File: src/rtl/tick_monitor.sv
// Tick period monitor: measures intervals between tick pulses, locks after LOCK_CNT in-range
// periods, and flags timeouts and faults. Optional min/max statistics under TICK_MONITOR_STATS_EN.
module tick_monitor #(
  parameter int BIT_SZ   = 16,
  parameter int EXPECTED = 501,
  parameter int TOL      = 2,
  parameter int LOCK_CNT = 4
) (
  input  logic              clock,
  input  logic              reset,
  input  logic              tick,
  input  logic              enable,
  input  logic              clear_fault,
  output logic [BIT_SZ-1:0] period,
  output logic              period_valid,
  output logic              locked,
  output logic              fault,
  output logic              miss,
  output logic [BIT_SZ-1:0] min_period,
  output logic [BIT_SZ-1:0] max_period
);

  localparam int GW = (LOCK_CNT < 2) ? 1 : $clog2(LOCK_CNT + 1);
  localparam logic [BIT_SZ:0] HI_LIM = (BIT_SZ+1)'(EXPECTED + TOL);
  localparam logic [BIT_SZ:0] LO_LIM = (BIT_SZ+1)'((EXPECTED > TOL) ? (EXPECTED - TOL) : 0);
  localparam logic [GW-1:0]   LOCK_GOAL = GW'(LOCK_CNT);

  typedef enum logic [1:0] {
    ST_IDLE    = 2'd0,
    ST_MEASURE = 2'd1,
    ST_LOCKED  = 2'd2,
    ST_FAULT   = 2'd3
  } state_t;

  state_t            state_r;
  logic [BIT_SZ-1:0] cnt_r;
  logic [GW-1:0]     good_r;
  logic              missed_r;
  logic [BIT_SZ-1:0] period_r;
  logic              period_valid_r;
  logic              locked_r;
  logic              fault_r;
  logic              miss_r;

  logic [BIT_SZ:0]   meas_s;
  logic              in_range_s;
  logic              miss_hit_s;
  logic              meas_take_s;
  logic [GW-1:0]     good_next_s;

  // Measured period is judged one bit wider so a saturated counter cannot wrap into range
  assign meas_s      = {1'b0, cnt_r} + {{BIT_SZ{1'b0}}, 1'b1};
  assign in_range_s  = (meas_s >= LO_LIM) && (meas_s <= HI_LIM);
  assign good_next_s = good_r + {{(GW-1){1'b0}}, 1'b1};
  assign meas_take_s = enable && !clear_fault && tick && (state_r != ST_IDLE);
  assign miss_hit_s  = ({1'b0, cnt_r} == HI_LIM) && !tick && !missed_r &&
                       ((state_r == ST_MEASURE) || (state_r == ST_LOCKED));

  // Interval counter, lock/fault state machine and registered strobes
  always_ff @(posedge clock or posedge reset) begin
    if (reset) begin
      state_r        <= ST_IDLE;
      cnt_r          <= {BIT_SZ{1'b0}};
      good_r         <= {GW{1'b0}};
      missed_r       <= 1'b0;
      period_r       <= {BIT_SZ{1'b0}};
      period_valid_r <= 1'b0;
      locked_r       <= 1'b0;
      fault_r        <= 1'b0;
      miss_r         <= 1'b0;
    end else if (!enable) begin
      period_valid_r <= 1'b0;
      miss_r         <= 1'b0;
    end else begin
      period_valid_r <= 1'b0;
      miss_r         <= 1'b0;
      if (clear_fault) begin
        state_r  <= ST_IDLE;
        cnt_r    <= {BIT_SZ{1'b0}};
        good_r   <= {GW{1'b0}};
        missed_r <= 1'b0;
        locked_r <= 1'b0;
        fault_r  <= 1'b0;
      end else if (tick) begin
        cnt_r    <= {BIT_SZ{1'b0}};
        missed_r <= 1'b0;
        if (meas_take_s) begin
          period_r       <= meas_s[BIT_SZ-1:0];
          period_valid_r <= 1'b1;
        end
        case (state_r)
          ST_IDLE: state_r <= ST_MEASURE;
          ST_MEASURE: begin
            if (!in_range_s) begin
              good_r <= {GW{1'b0}};
            end else if (good_next_s >= LOCK_GOAL) begin
              good_r   <= {GW{1'b0}};
              state_r  <= ST_LOCKED;
              locked_r <= 1'b1;
            end else begin
              good_r <= good_next_s;
            end
          end
          ST_LOCKED: begin
            if (!in_range_s) begin
              state_r  <= ST_FAULT;
              locked_r <= 1'b0;
              fault_r  <= 1'b1;
            end
          end
          ST_FAULT: state_r <= ST_FAULT;
          default: begin
            state_r  <= ST_IDLE;
            locked_r <= 1'b0;
            fault_r  <= 1'b0;
          end
        endcase
      end else begin
        if (cnt_r != {BIT_SZ{1'b1}}) begin
          cnt_r <= cnt_r + {{(BIT_SZ-1){1'b0}}, 1'b1};
        end
        if (miss_hit_s) begin
          miss_r   <= 1'b1;
          missed_r <= 1'b1;
          if (state_r == ST_MEASURE) begin
            good_r <= {GW{1'b0}};
          end else begin
            state_r  <= ST_FAULT;
            locked_r <= 1'b0;
            fault_r  <= 1'b1;
          end
        end
      end
    end
  end

  assign period       = period_r;
  assign period_valid = period_valid_r;
  assign locked       = locked_r;
  assign fault        = fault_r;
  assign miss         = miss_r;

`ifdef TICK_MONITOR_STATS_EN
  logic [BIT_SZ-1:0] min_r;
  logic [BIT_SZ-1:0] max_r;
  logic              seen_r;

  // Extremes of all periods since reset or clear_fault; the first period loads both
  always_ff @(posedge clock or posedge reset) begin
    if (reset) begin
      min_r  <= {BIT_SZ{1'b0}};
      max_r  <= {BIT_SZ{1'b0}};
      seen_r <= 1'b0;
    end else if (enable && clear_fault) begin
      seen_r <= 1'b0;
    end else if (meas_take_s) begin
      seen_r <= 1'b1;
      if (!seen_r || (meas_s[BIT_SZ-1:0] < min_r)) begin
        min_r <= meas_s[BIT_SZ-1:0];
      end
      if (!seen_r || (meas_s[BIT_SZ-1:0] > max_r)) begin
        max_r <= meas_s[BIT_SZ-1:0];
      end
    end else begin
      seen_r <= seen_r;
    end
  end

  assign min_period = min_r;
  assign max_period = max_r;
`else
  assign min_period = {BIT_SZ{1'b0}};
  assign max_period = {BIT_SZ{1'b0}};
`endif

endmodule

File: config.mk
export PLATFORM = asap7
export DESIGN_NAME = tick_monitor
export DESIGN_NICKNAME = d
export VERILOG_FILES = /design/src/rtl/tick_monitor.sv
export SDC_FILE = /design/constraint.sdc
export NUM_CORES = 1
export LEC_CHECK = 0
export BUFFER_PORTS_ARGS = -buffer_cell BUFx2_ASAP7_75t_R
export CAP_MARGIN = 20
export CORE_UTILIZATION = 25
export CORNER = BC
export CTS_CLUSTER_DIAMETER = 50
export CTS_CLUSTER_SIZE = 24
export DETAILED_ROUTE_END_ITERATION = 6
export PLACE_DENSITY = 0.56
export SLEW_MARGIN = 15
export SYNTH_ARGS = -nofsm -noshare
export SYNTH_HDL_FRONTEND = slang
export SYNTH_SLANG_ARGS = --single-unit
File: constraint.sdc
# times in ps, capacitances in fF
create_clock -name clock -period 270 [get_ports clock]
set_clock_uncertainty 15 [all_clocks]
set_input_delay 13.5 -clock clock [delete_from_list [all_inputs] [get_ports clock]]
set_output_delay 13.5 -clock clock [all_outputs]
set_load 2 [all_outputs]
== Yosys cells after proc, flatten, opt, wreduce, memory -nomap -nowiden ==
Index checks and enable logic that the tools add are counted.

* Output and inout bits: 52
* Flip-flop bits (word level): 42
* Input port bits: 5
* Logic and storage cells: 94

* Add/sub/neg operators: 3
* Equality and inequality tests: 12
* Reductions and logical operators: 23
* Bitwise gates (word level): 1
* Magnitude comparators: 3
* Mux-type cells: 43

{| class="wikitable"
|+ Operators by type and width
! kind !! number
|-
| two-way mux 16 bit || 3
|-
| two-way mux 1 bit || 24
|-
| two-way mux 3 bit || 7
|-
| adder 16 x 1 -> 17 bit, second input constant || 1
|-
| greater-or-equal comparator 17 x 9 -> 1 bit, second input constant || 1
|-
| <= comparator 17 x 9 -> 1 bit, second input constant || 1
|-
| adder 16 x 1 -> 16 bit, second input constant || 1
|-
| == test 16 x 9 -> 1 bit, second input constant || 1
|-
| inequality test 16 bit, second input constant || 1
|-
| two-way mux 2 bit || 7
|-
| inequality test 3 bit, second input constant || 3
|-
| one-hot mux 2 bit (4 select lines) || 1
|-
| logical AND 1 bit || 7
|-
| AND reduction 7 bit || 1
|-
| AND reduction 6 bit || 1
|-
| nonzero test 3 bit || 2
|-
| AND reduction 5 bit || 1
|-
| == test 2 bit, second input constant || 2
|-
| inequality test 4 x 1 -> 1 bit, second input constant || 1
|-
| inequality test 4 bit, second input constant || 1
|-
| AND reduction 2 bit || 2
|-
| AND reduction 4 bit || 1
|-
| nonzero test 2 bit || 2
|-
| adder 3 x 1 -> 3 bit, second input constant || 1
|-
| other kinds (10) || 12
|}

== Depth between registers and ports, before layout ==
Gate-level depths: netlist of run 1.

* Depth after elaboration: 8
* Mapped depth: 9
* Depth with buffers taken out: 7

== Worst setup path after synthesis of run 1 ==
No wires, ideal clock.

* Path type: reg2reg
* Start point: reg cnt_r[2]
* End point: reg fault_r (netlist: fault)
* Clock period less this slack: 269.0 ps
* Stages on the path, launching flop included: 9
* Arrival time: 239.4 ps
* Path buffers: 1
* Required time: 240.3 ps
* Slack: 1.0 ps
* Setup time: 14.7 ps
* Cells stage by stage: DFFASRHQNx1 -> BUFx6f -> OR4x2 -> OR5x2 -> AO21x2 -> NAND2x1 -> OR5x1 -> AND3x1 -> OA21x2

* Cells in the longest elaborated chain, start to end: 6
* Elaborated cells on any way between the ends: 11
* Those cells by class: add/sub: 1; order compare: 2; eq/ne: 2; reduce/logical: 6

{| class="wikitable"
|+ RTL lines
! item !! line !! source
|-
| from (decl) || 36 || <nowiki>logic [BIT_SZ-1:0] cnt_r;</nowiki>
|-
| from (signal assigned) || 63 || <nowiki>cnt_r <= {BIT_SZ{1'b0}};</nowiki>
|-
| from (signal assigned) || 79 || <nowiki>cnt_r <= {BIT_SZ{1'b0}};</nowiki>
|-
| from (signal assigned) || 85 || <nowiki>cnt_r <= {BIT_SZ{1'b0}};</nowiki>
|-
| parallel branches: the longest is 5 deep, another holds adder 16 x 1 -> 17 bit || n/a ||
|-
| AND reduction 5 bit (no source line) (*) || n/a ||
|-
| to (signal assigned) || 69 || <nowiki>fault_r <= 1'b0;</nowiki>
|-
| to (signal assigned) || 83 || <nowiki>fault_r <= 1'b0;</nowiki>
|-
| to (signal assigned) || 108 || <nowiki>fault_r <= 1'b1;</nowiki>
|-
| to (decl) || 42 || <nowiki>logic fault_r;</nowiki>
|}

Mark *: on every way between the ends.
A chain may end at the register's enable or synchronous reset.

== Worst setup path after layout of run 1 ==
* Start point: reg cnt_r[2]
* End point: reg state_r[0]

* Cells in the longest elaborated chain, start to end: 6
* Elaborated cells on any way between the ends: 12
* Those cells by class: add/sub: 1; order compare: 2; eq/ne: 3; reduce/logical: 6

{| class="wikitable"
|+ RTL lines
! item !! line !! source
|-
| parallel branches: the longest is 5 deep, another holds adder 16 x 1 -> 17 bit || n/a ||
|-
| AND reduction 6 bit (no source line) (*) || n/a ||
|-
| to (signal assigned) || 62 || <nowiki>state_r <= ST_IDLE;</nowiki>
|-
| to (signal assigned) || 78 || <nowiki>state_r <= ST_IDLE;</nowiki>
|-
| to (signal assigned) || 92 || <nowiki>ST_IDLE: state_r <= ST_MEASURE;</nowiki>
|-
| to (decl) || 35 || <nowiki>state_t state_r;</nowiki>
|}

Marks and branches as above.

==> results by group, run 1 <==
Final layout
  – Fillers: around 760
  – Number of diodes: 0
  – Area of the multi-input gates: around 19 µm²
  – Area growth syn-to-layout: 17.2%
  – Finished Layout Cells: 481
  – Reg area: 15.5 µm²
  – Final Util: 0.300
  – Highest-count cells in the layout ignoring fill and taps: 41 x DFFASRHQNx1, 41 x TIEHIx1, 40 x INVx1, 32 x TIELOx1, 32 x BUFx2
  – Share of cells above drive strength 1: 0.298
  – Final-stage net count: 394

Floorplan
  – Initial Util: 0.256
  – Row Count: between 40 and 50
  – Boundary Pins: 57
  – Die W: approximately 15 µm
  – Die H: 14.7 µm
  – Die area: about 210 µm²
  – Core Footprint: approximately 160 µm²

GRT
  – Tot GR Track Use: 0.0445
  – Global route overflow: 0
  – First-pass GRT wire length: 1220 µm
  – Vias in the first global route: between 2,000 and 3,000
  – Largest net degree at the start of global routing: 42

Synthesis
  – Post-Synthesis Cell Area: 40.0 µm²
  – Synth async-reset ratio: 1.00
  – Yosys reg bits: 41
  – Synth Flop Type: DFFASRHQNx1
  – Top cell type's share of synthesized area: 0.388
  – Post-synth cell types: 40
  – Seq/Total Area, Yosys: 0.388
  – Average size of a mapped cell: approximately 0.13 µm²
  – Dominant cell type by area after synthesis: DFFASRHQNx1
  – Top cells by area, synth: DFFASRHQNx1 39%, BUFx2 7.8%, AO21x1 5.9%, OAI21x1 5.2%, OA21x2 4.6%
  – Post-synthesis cell count: 307
  – Ys Warns: 1

Pwr
  – Power Total: 0.000571 W
  – P_leak: 23.5 nW
  – Max IR drop VDD: 0.00286 V
  – Power per cell area: 12,200 nW/µm²

Clock network
  – CTS Sinks: slightly above 40
  – Total CTS buffers: 5
  – CTS resizes: 0
  – Clock transition at path regs: 18 ps
  – Worst-Skew Late Latency: 42 ps
  – Max H-tree Level: 2
  – CTS tree: built
  – Clk buf depth: 2
  – Root Driver: BUFx4

Worst setup path
  – Crit-path cells: OR4x2 > OR3x1 > XNOR2x1 > AO21x1 > OR5x1 > OR3x1 > OA211x2
  – R2r endpoint: state_r[0]
  – Critical path type: register to register
  – CP max-delay cell: DFFASRHQNx1
  – Crit Path Max Fanout: 6
  – Crit end category: register
  – CP max stage delay: 48 ps
  – FF-to-FF path depth: 7
  – Crit start category: register
  – Critical R2R Launch: cnt_r[2]
  – Most common cell on crit path: OR3x1
  – Worst EP required: between 200 and 300 ps
  – Arrival time worst endpoint: 286 ps
  – Worst R2R Setup Slack: 7 ps

Place
  – Placed cells: 464
  – Dpl hpwl: 608 µm
  – RePlAce Congestion: 0.546
  – Port Buffers: 24

STA
  – Worst hold margin: 3.45 ps
  – Final hold violation count: 0
  – Final Critical Period: 263 ps
  – Final setup viols: 0
  – Setup TNS: 0 ps
  – Crit share post-route: 0.973
  – RSZ-0062 raised after global routing: no
  – Relative slew slack: 0.712
  – Pins over their slew limit: 0
  – Worst Tran Pin Value: 92.3 ps
  – Fmax: 3810 MHz

Route
  – DRT M2 WL: 299 µm
  – Post-DR wirelength/cell: about 1.6 µm
  – Via Count: ~2,700
  – M4 WL post-DR: 60 µm
  – Iteration-0 DRC Markers: 48
  – Antenna Nets Post-Route: 0
  – Max layer used: M5
  – Pre-antenna DRT Iters: 3
  – DRC errors left: 0
  – Routed WL: 783 µm
  – Vias/cell: ~5.7
  – WL M3: 387 µm

Run status
  – Status: finished, final reports clean

Hold path
  – Hold/Removal Path Class: primary input to register
  – Worst Hold Path Cells: 4
  – Min-Delay Startpoint: clear_fault
  – WHS Endpoint: state_r[0]

Run
  – Max-cap violations: 0
## cell families (layout without fill, tap and decap cells)
logic type,after synthesis,in the layout,share of synthesized area
AOI/OAI and AO/OA,76,76,0.203
and+or+nand+nor,84,85,0.206
DFF,41,41,0.388
buffers and inverters,90,100,0.145
xor gates and xnor gates,14,14,0.0565
other,2,73,0.00219
## layer usage
layer  vias up  track usage
M2        1495       0.0974
M3         133       0.0901
M6           0            0
M7           -            0
M4          34       0.0123
M5           0       0.0169
M1        1075            -
## final cells by class
class                           instances  area share
Multi-Input combinational cell        175       0.399
Sequential cell                        41       0.331
Timing Repair Buffer                   53      0.0901
Tie cell                               73      0.0681
Tap cell                               92      0.0572
Inverter                               40      0.0373
Clock buffer                            6      0.0159
Clock inverter                          1     0.00155
## critical path: cells and delay by family, from the launching register on
family	cells	cell delay [ps]
AO/OA/AOI/OAI	2	43
AND/OR/NAND/NOR	4	131
XOR/XNOR	1	20
flip-flops	1	48
## worst max-delay path by stage
stage	slack (ps)	startpoint	to	depth (start not counted)
global placement	8	cnt_r[2]	state_r[0]	7
floorplan	1	cnt_r[2]	fault	8
global route	3	cnt_r[2]	state_r[0]	7
CTS	1	cnt_r[3]	state_r[0]	7
detailed placement	3	cnt_r[3]	state_r[0]	7
finish	7	cnt_r[2]	state_r[0]	7
## flip-flops by register name, indices dropped and copies added (netlist names)
signal / count
cnt_r: 16
period: 16
good_r: 2
state_r: 2
fault: 1
locked: 1
miss: 1
missed_r: 1
period_valid: 1
## per-stage QoR
| step | setup slack [ps] | cell area, µm² |
|---|---|---|
| after floorplan | 0.987 | 43.1 |
| after global placement | 8.07 | 45.3 |
| after detailed placement | 3.31 | 45.3 |
| after CTS | 1.31 | 46.7 |
| after global routing | 2.75 | 46.9 |
| final | 7.31 | 46.9 |
## where the power goes
part,switching (W),internal (W)
Combinational,0.000113,0.0000971
Sequential,0.0000196,0.000195
Clock,0.0000744,0.0000714
Total,0.000208,0.000364
## cells in the mapped netlist (4+ instances only)
master,n
AND2x2,8
AND3x1,12
AND4x1,8
AND5x1,4
AO21x1,27
BUFx2,43
BUFx6f,4
DFFASRHQNx1,41
INVx1,40
NAND2x1,9
NOR2x1,18
OA21x2,18
OAI21x1,18
OR2x2,4
OR3x1,7
XNOR2x2,10
## repair_timing
item                                    in CTS  in global routing
endpoints found under the hold margin       48                  0
hold buffers                                 8                  0
endpoints found under the setup margin       0                  2
setup buffers                                0                  1
Note: power is estimated with default switching activity, not from simulation.
==> run 2, diff against run 1 <==
- BUFFER_PORTS_ARGS: -buffer_cell BUFx2_ASAP7_75t_R -> not set
- DONT_BUFFER_PORTS: not set -> 1
- PLACE_DENSITY: 0.56 -> 0.53
==> run 2 against run 1 <==
Fmax decreased by 0.86%; sequential cell count did not move; routed wire length is 8.7% higher; global-route usage up 0.36 points; register-to-register slack got worse by 2 ps; highest routed layer unchanged; utilization down 0.33 points; final cell count fell by 2.1%; worst hold slack worse by 0.94 ps; via count rose by 2.2%; largest cell class unchanged; sequential share of layout area rose by 0.36 points; combinational power down 8%; critical path depth grew 2.
==> results by group, run 2 (synthesized netlist as in run 1, its figures left out) <==
Run status
  – Status: finished, final reports clean

Place
  – RePlAce Congestion: 0.571 (+4.7%)
  – Port Buffers: 0 (-100%)
  – Post-DP Area: 43.7 µm² (-3.5%)
  – Dpl hpwl: 642 µm (+5.6%)
  – Placed cells: 442 (-4.7%)
  – Pre-CTS WS: 0.809 ps (-2.50 ps)

Route
  – WL M3: 419 µm (+8.3%)
  – Routed WL: 851 µm (+8.7%)
  – Pre-antenna DRT Iters: 4 (+1)
  – Iteration-0 DRC Markers: 57 (+19%)
  – DRC errors left: 0 (unchanged)
  – Via Count: 2,797 (+2.2%)
  – DRT M2 WL: 329 µm (+10%)
  – M4 WL post-DR: 70 µm (+17%)
  – Vias/cell: 5.94 (+4.4%)
  – Post-DR wirelength/cell: 1.81 µm (+11%)
  – Antenna Nets Post-Route: 0 (unchanged)

STA
  – Fmax: 3770 MHz (-0.86%)
  – Final Critical Period: 265 ps (+2.28 ps)
  – Final setup viols: 0 (unchanged)
  – Final hold violation count: 0 (unchanged)
  – RSZ-0062 raised after global routing: no
  – Relative slew slack: 0.702 (-0.00948)
  – Setup TNS: 0 ps (unchanged)
  – Pins over their slew limit: 0 (unchanged)
  – Worst Tran Pin Value: 95.3 ps (+3.03 ps)
  – Final worst setup slack: 5.03 ps (-2.28 ps)
  – Crit share post-route: 0.981 (+0.00845)

Pwr
  – Max IR drop VDD: 0.00357 V (+25%)
  – Power per cell area: 12,000 nW/µm² (-1.4%)
  – P_leak: 23.3 nW (-0.63%)

GRT
  – Tot GR Track Use: 0.0480 (+0.00357)
  – Largest net degree at the start of global routing: 25 (-40%)
  – Global route overflow: 0 (unchanged)
  – Vias in the first global route: 2,656 (+2.7%)
  – First-pass GRT wire length: 1320 µm (+7.9%)

Clock network
  – Total CTS buffers: 5 (unchanged)
  – CTS tree: built
  – CTS Sinks: 41 (unchanged)
  – Clock transition at path regs: 18 ps (about the same)
  – Clk buf depth: 2 (unchanged)
  – Worst-Skew Late Latency: 43 ps (about the same)
  – Max H-tree Level: 2 (unchanged)
  – Root Driver: BUFx4

Final layout
  – Highest-count cells in the layout ignoring fill and taps: 41 x DFFASRHQNx1, 41 x TIEHIx1, 40 x INVx1, 32 x TIELOx1
  – Post-route cell area: 46.4 µm² (-1.1%)
  – Final Util: 0.297 (-0.00327)
  – Share of cells above drive strength 1: 0.288 (-0.0106)
  – Finished Layout Cells: 471 (-2.1%)
  – Number of diodes: 0 (unchanged)
  – Area growth syn-to-layout: 16.0%
  – Final-stage net count: 384 (-2.5%)

Worst setup path
  – CP max stage delay: 45 ps (-2 ps)
  – CP max-delay cell: DFFASRHQNx1
  – Crit path max-delay family: simple AND/OR/NAND/NOR gates
  – Crit end category: register
  – Arrival time worst endpoint: 280 ps (-6 ps)
  – Worst path bufs/invs: 2 (+2)
  – Crit-path cells: BUFx3 > OR3x4 > AND4x1 > AND5x1 > AND3x2 > AND4x1 > OA21x2 > OA21x2 > BUFx2
  – Worst EP required: 285 ps (-8 ps)
  – Crit Path Max Fanout: 6 (unchanged)
  – Critical path type: register to register
  – Crit start category: register

Floorplan
  – Row Count: 46 (unchanged)
  – Initial Util: 0.256 (unchanged)
  – Die W: 14.7 µm (unchanged)
  – Boundary Pins: 57 (unchanged)
  – Die area: 215 µm² (unchanged)
  – Core Footprint: 156 µm² (unchanged)
  – Die H: 14.7 µm (unchanged)

Run
  – Max-cap violations: 0 (unchanged)

Hold path
  – Hold/Removal Path Class: primary input to async pin
-- run 2: power breakdown --
group / switching, W / internal, W / leakage (nW)
Sequential: 0.0000192 / 0.000195 / 4.30
Combinational: 0.000110 / 0.0000839 / 18.4
Clock: 0.0000771 / 0.0000714 / 0.658
-- run 2: stage by stage --
step	hold WS, ps	power, W
6_report	2.51	0.000557
5_1_grt	2.56	0.000578
4_1_cts	1.89	0.000561
3_5_place_dp	2.43	0.000404
3_3_place_gp	1.95	0.000403
2_1_floorplan	18.3	0.000398
-- run 2: routing by layer --
| layer | global-route usage | up-vias | part of all wire |
|---|---|---|---|
| M7 | 0 | - | 0 |
| M6 | 0 | 0 | 0 |
| M5 | 0.0153 | 0 | 0.036 |
| M4 | 0.0125 | 32 | 0.082 |
| M3 | 0.0990 | 150 | 0.49 |
| M2 | 0.106 | 1565 | 0.39 |
| M1 | - | 1050 | - |
-- run 2: repair_timing --
| item | CTS | global route |
|---|---|---|
| resized for setup | 0 | 2 |
| endpoints found under the hold margin | 45 | 0 |
| cloned | 0 | 0 |
| hold buffers | 16 | 0 |
| setup buffers | 1 | 5 |
| pin swaps | 0 | 7 |
| setup endpoints to repair | 1 | 4 |
-- run 2: worst paths after layout --
path / from / endpoint / slack [ps] / cells past startpoint
min: reset / period[7] / 3 / 5
max: cnt_r[2] / state_r[1] / 5 / 9
min in group clock: tick / miss / 3 / 5
max reg2reg: cnt_r[2] / state_r[1] / 5 / 9
max in group asynchronous: reset / cnt_r[2] / 216 / 5
min reg2reg: period[4] / period[4] / 23 / 1
-- run 2: area by class of cell --
class	instances	area [µm²]
multi-input cells	174	18.7
clock buffers	6	0.744
flip-flops and latches	41	15.5
repair buffers	44	3.67
clock inverters	1	0.0729
inverters	40	1.75
well taps	92	2.68
fillers	741	110
tie cells	73	3.19
-- run 2: worst register-to-register path, delay by kind of cell (launching register included) --
kind | cells | stage delay [ps]
compound gates | 2 | 31
buf+inv | 2 | 34
flops | 1 | 45
simple gates | 5 | 128
==> run 3, diff against run 2 <==
- BUFFER_PORTS_ARGS: not set -> -buffer_cell BUFx4_ASAP7_75t_R
- CORE_MARGIN: not set -> 2
- DONT_BUFFER_PORTS: 1 -> not set
- PLACE_DENSITY: 0.53 -> 0.56
==> run 3 against run 2 <==
The run now ends with negative hold slack unresolved; clock-buffer cell count is the same; global-route usage shrank 1.1 points; sequential share of layout area shrank 0.73 points; routed wire length shrank 0.47%; final area grew 2.2%; highest routed layer unchanged.
==> results by group, run 3 (synthesized netlist as in run 1, its figures left out) <==
Run status
  – Status: finished, violations left
  – Failing checks: negative hold slack

Worst setup path
  – Worst EP required: 294 ps (+9 ps)
  – Arrival time worst endpoint: 286 ps (+6 ps)
  – Crit end category: register
  – CP max stage delay: 44 ps (about the same)
  – Crit Path Max Fanout: 8 (+2)
  – FF-to-FF path depth: 7 (-2)
  – Critical R2R Launch: cnt_r[3]
  – Crit start category: register
  – Crit-path cells: OR4x2 > OR3x1 > XNOR2x1 > AO21x1 > OR5x1 > OR3x1 > OA211x2
  – Worst R2R Setup Slack: 7 ps (+2 ps)
  – Critical path type: register to register
  – R2r endpoint: state_r[0]
  – CP max-delay cell: DFFASRHQNx1
  – Most common cell on crit path: OR3x1
  – Crit path max-delay family: simple AND/OR/NAND/NOR gates
  – Worst path bufs/invs: 0 (-2)

Clock network
  – Clock transition at path regs: 18 ps (about the same)
  – Worst-Skew Late Latency: 42 ps (about the same)
  – Total CTS buffers: 5 (unchanged)
  – CTS Sinks: 41 (unchanged)
  – Max H-tree Level: 2 (unchanged)
  – Clk buf depth: 2 (unchanged)
  – Post-CTS setup buffer count: 0 (-1)
  – CTS resizes: 0 (unchanged)
  – Post-CTS Hold Buffers: 7 (-9)
  – Root Driver: BUFx4
  – CTS tree: built

STA
  – RSZ-0062 raised after global routing: no
  – Relative slew slack: 0.707 (+0.00488)
  – Worst Tran Pin Value: 93.8 ps (-1.56 ps)
  – Final Critical Period: 263 ps (-2.39 ps)
  – Worst hold margin: -0.984 ps (-3.50 ps)
  – Final setup viols: 0 (unchanged)
  – Final hold violation count: 1 (+1)
  – Setup TNS: 0 ps (unchanged)
  – Pins over their slew limit: 0 (unchanged)
  – Fmax: 3810 MHz (+0.91%)
  – Crit share post-route: 0.973 (-0.00885)

Place
  – Placed cells: 465 (+5.2%)
  – RePlAce Congestion: 0.542 (-5.1%)
  – Dpl hpwl: 670 µm (+4.4%)
  – Port Buffers: 24 (+24)

Final layout
  – Highest-count cells in the layout ignoring fill and taps: 41 x DFFASRHQNx1, 41 x TIEHIx1, 40 x INVx1, 32 x TIELOx1, 29 x BUFx4
  – Final Util: 0.304 (+0.00662)
  – Finished Layout Cells: 479 (+1.7%)
  – Area growth syn-to-layout: 18.5%
  – Number of diodes: 0 (unchanged)
  – Fillers: 756 (+2.0%)
  – Share of cells above drive strength 1: 0.297 (+0.00956)
  – Final-stage net count: 392 (+2.1%)

Floorplan
  – Core Footprint: 156 µm² (unchanged)
  – Row Count: 46 (unchanged)
  – Boundary Pins: 57 (unchanged)
  – Die area: 277 µm² (+29%)
  – Initial Util: 0.256 (unchanged)
  – Die H: 16.7 µm (+14%)
  – Die W: 16.7 µm (+14%)

Pwr
  – Power Total: 0.000585 W (+5.1%)
  – P_leak: 24.2 nW (+3.8%)
  – Max IR drop VDD: 0.00260 V (-27%)
  – Power per cell area: 12,300 nW/µm² (+2.8%)

Run
  – Max-cap violations: 0 (unchanged)

GRT
  – Tot GR Track Use: 0.0370 (-0.0110)
  – Global route overflow: 0 (unchanged)
  – Vias in the first global route: 2,612 (-1.7%)
  – First-pass GRT wire length: 1350 µm (+2.7%)
  – Largest net degree at the start of global routing: 42 (+68%)

Route
  – Vias/cell: 5.82 (-2.0%)
  – Post-DR wirelength/cell: 1.77 µm (-2.1%)
  – Via Count: 2,789 (-0.29%)
  – Routed WL: 847 µm (-0.47%)
  – Pre-antenna DRT Iters: 3 (-1)
  – Antenna Nets Post-Route: 0 (unchanged)
  – Iteration-0 DRC Markers: 95 (+67%)
  – DRC errors left: 0 (unchanged)

Hold path
  – Hold/Removal Path Class: primary input to async pin
-- run 3: routing by layer --
layer	GRT usage	wire length, µm	up-vias	part of all wire
M1	-	-	1069	-
M5	0.0147	38	0	0.045
M7	0	0	-	0
M2	0.0810	339	1551	0.40
M6	0	0	0	0
M3	0.0748	416	132	0.49
M4	0.00881	52	37	0.061
-- run 3: stage by stage --
stage,area [µm²],worst slack [ps]
6_report,47.4,7.42
5_1_grt,47.4,3.26
4_1_cts,47.4,8.90
3_5_place_dp,46.1,10.3
3_3_place_gp,46.1,13.0
2_1_floorplan,43.1,0.987
-- run 3: worst reg2reg max path, stage by stage, from the launching register on --
cell and delay [ps]:
DFFASRHQNx1 44, OR4x2 44, OR3x1 31, XNOR2x1 21, AO21x1 18, OR5x1 39
OR3x1 22, OA211x2 25
-- run 3: worst max-delay path by stage --
stage | start | end | depth (start not counted)
global placement | cnt_r[3] | state_r[0] | 7
detailed placement | cnt_r[3] | state_r[0] | 7
global route | cnt_r[2] | state_r[0] | 7
CTS | cnt_r[3] | state_r[0] | 7
finish | cnt_r[3] | state_r[0] | 7
floorplan | cnt_r[2] | fault | 8
-- run 3: layout make-up --
cell class              count  area, µm²  share of cell area
inverters                  40       1.75              0.0369
clock buffers               6      0.744              0.0157
tie cells                  73       3.19              0.0673
flip-flops and latches     41       15.5               0.328
clock inverters             1     0.0729             0.00154
repair buffers             52       4.86               0.102
multi-input cells         174       18.6               0.392
well taps                  92       2.68              0.0566
-- run 3: power breakdown --
group	leakage (nW)	internal [W]	switching [W]
registers	4.30	0.000195	0.0000184
logic	19.3	0.000111	0.000114
clock network	0.658	0.0000714	0.0000758
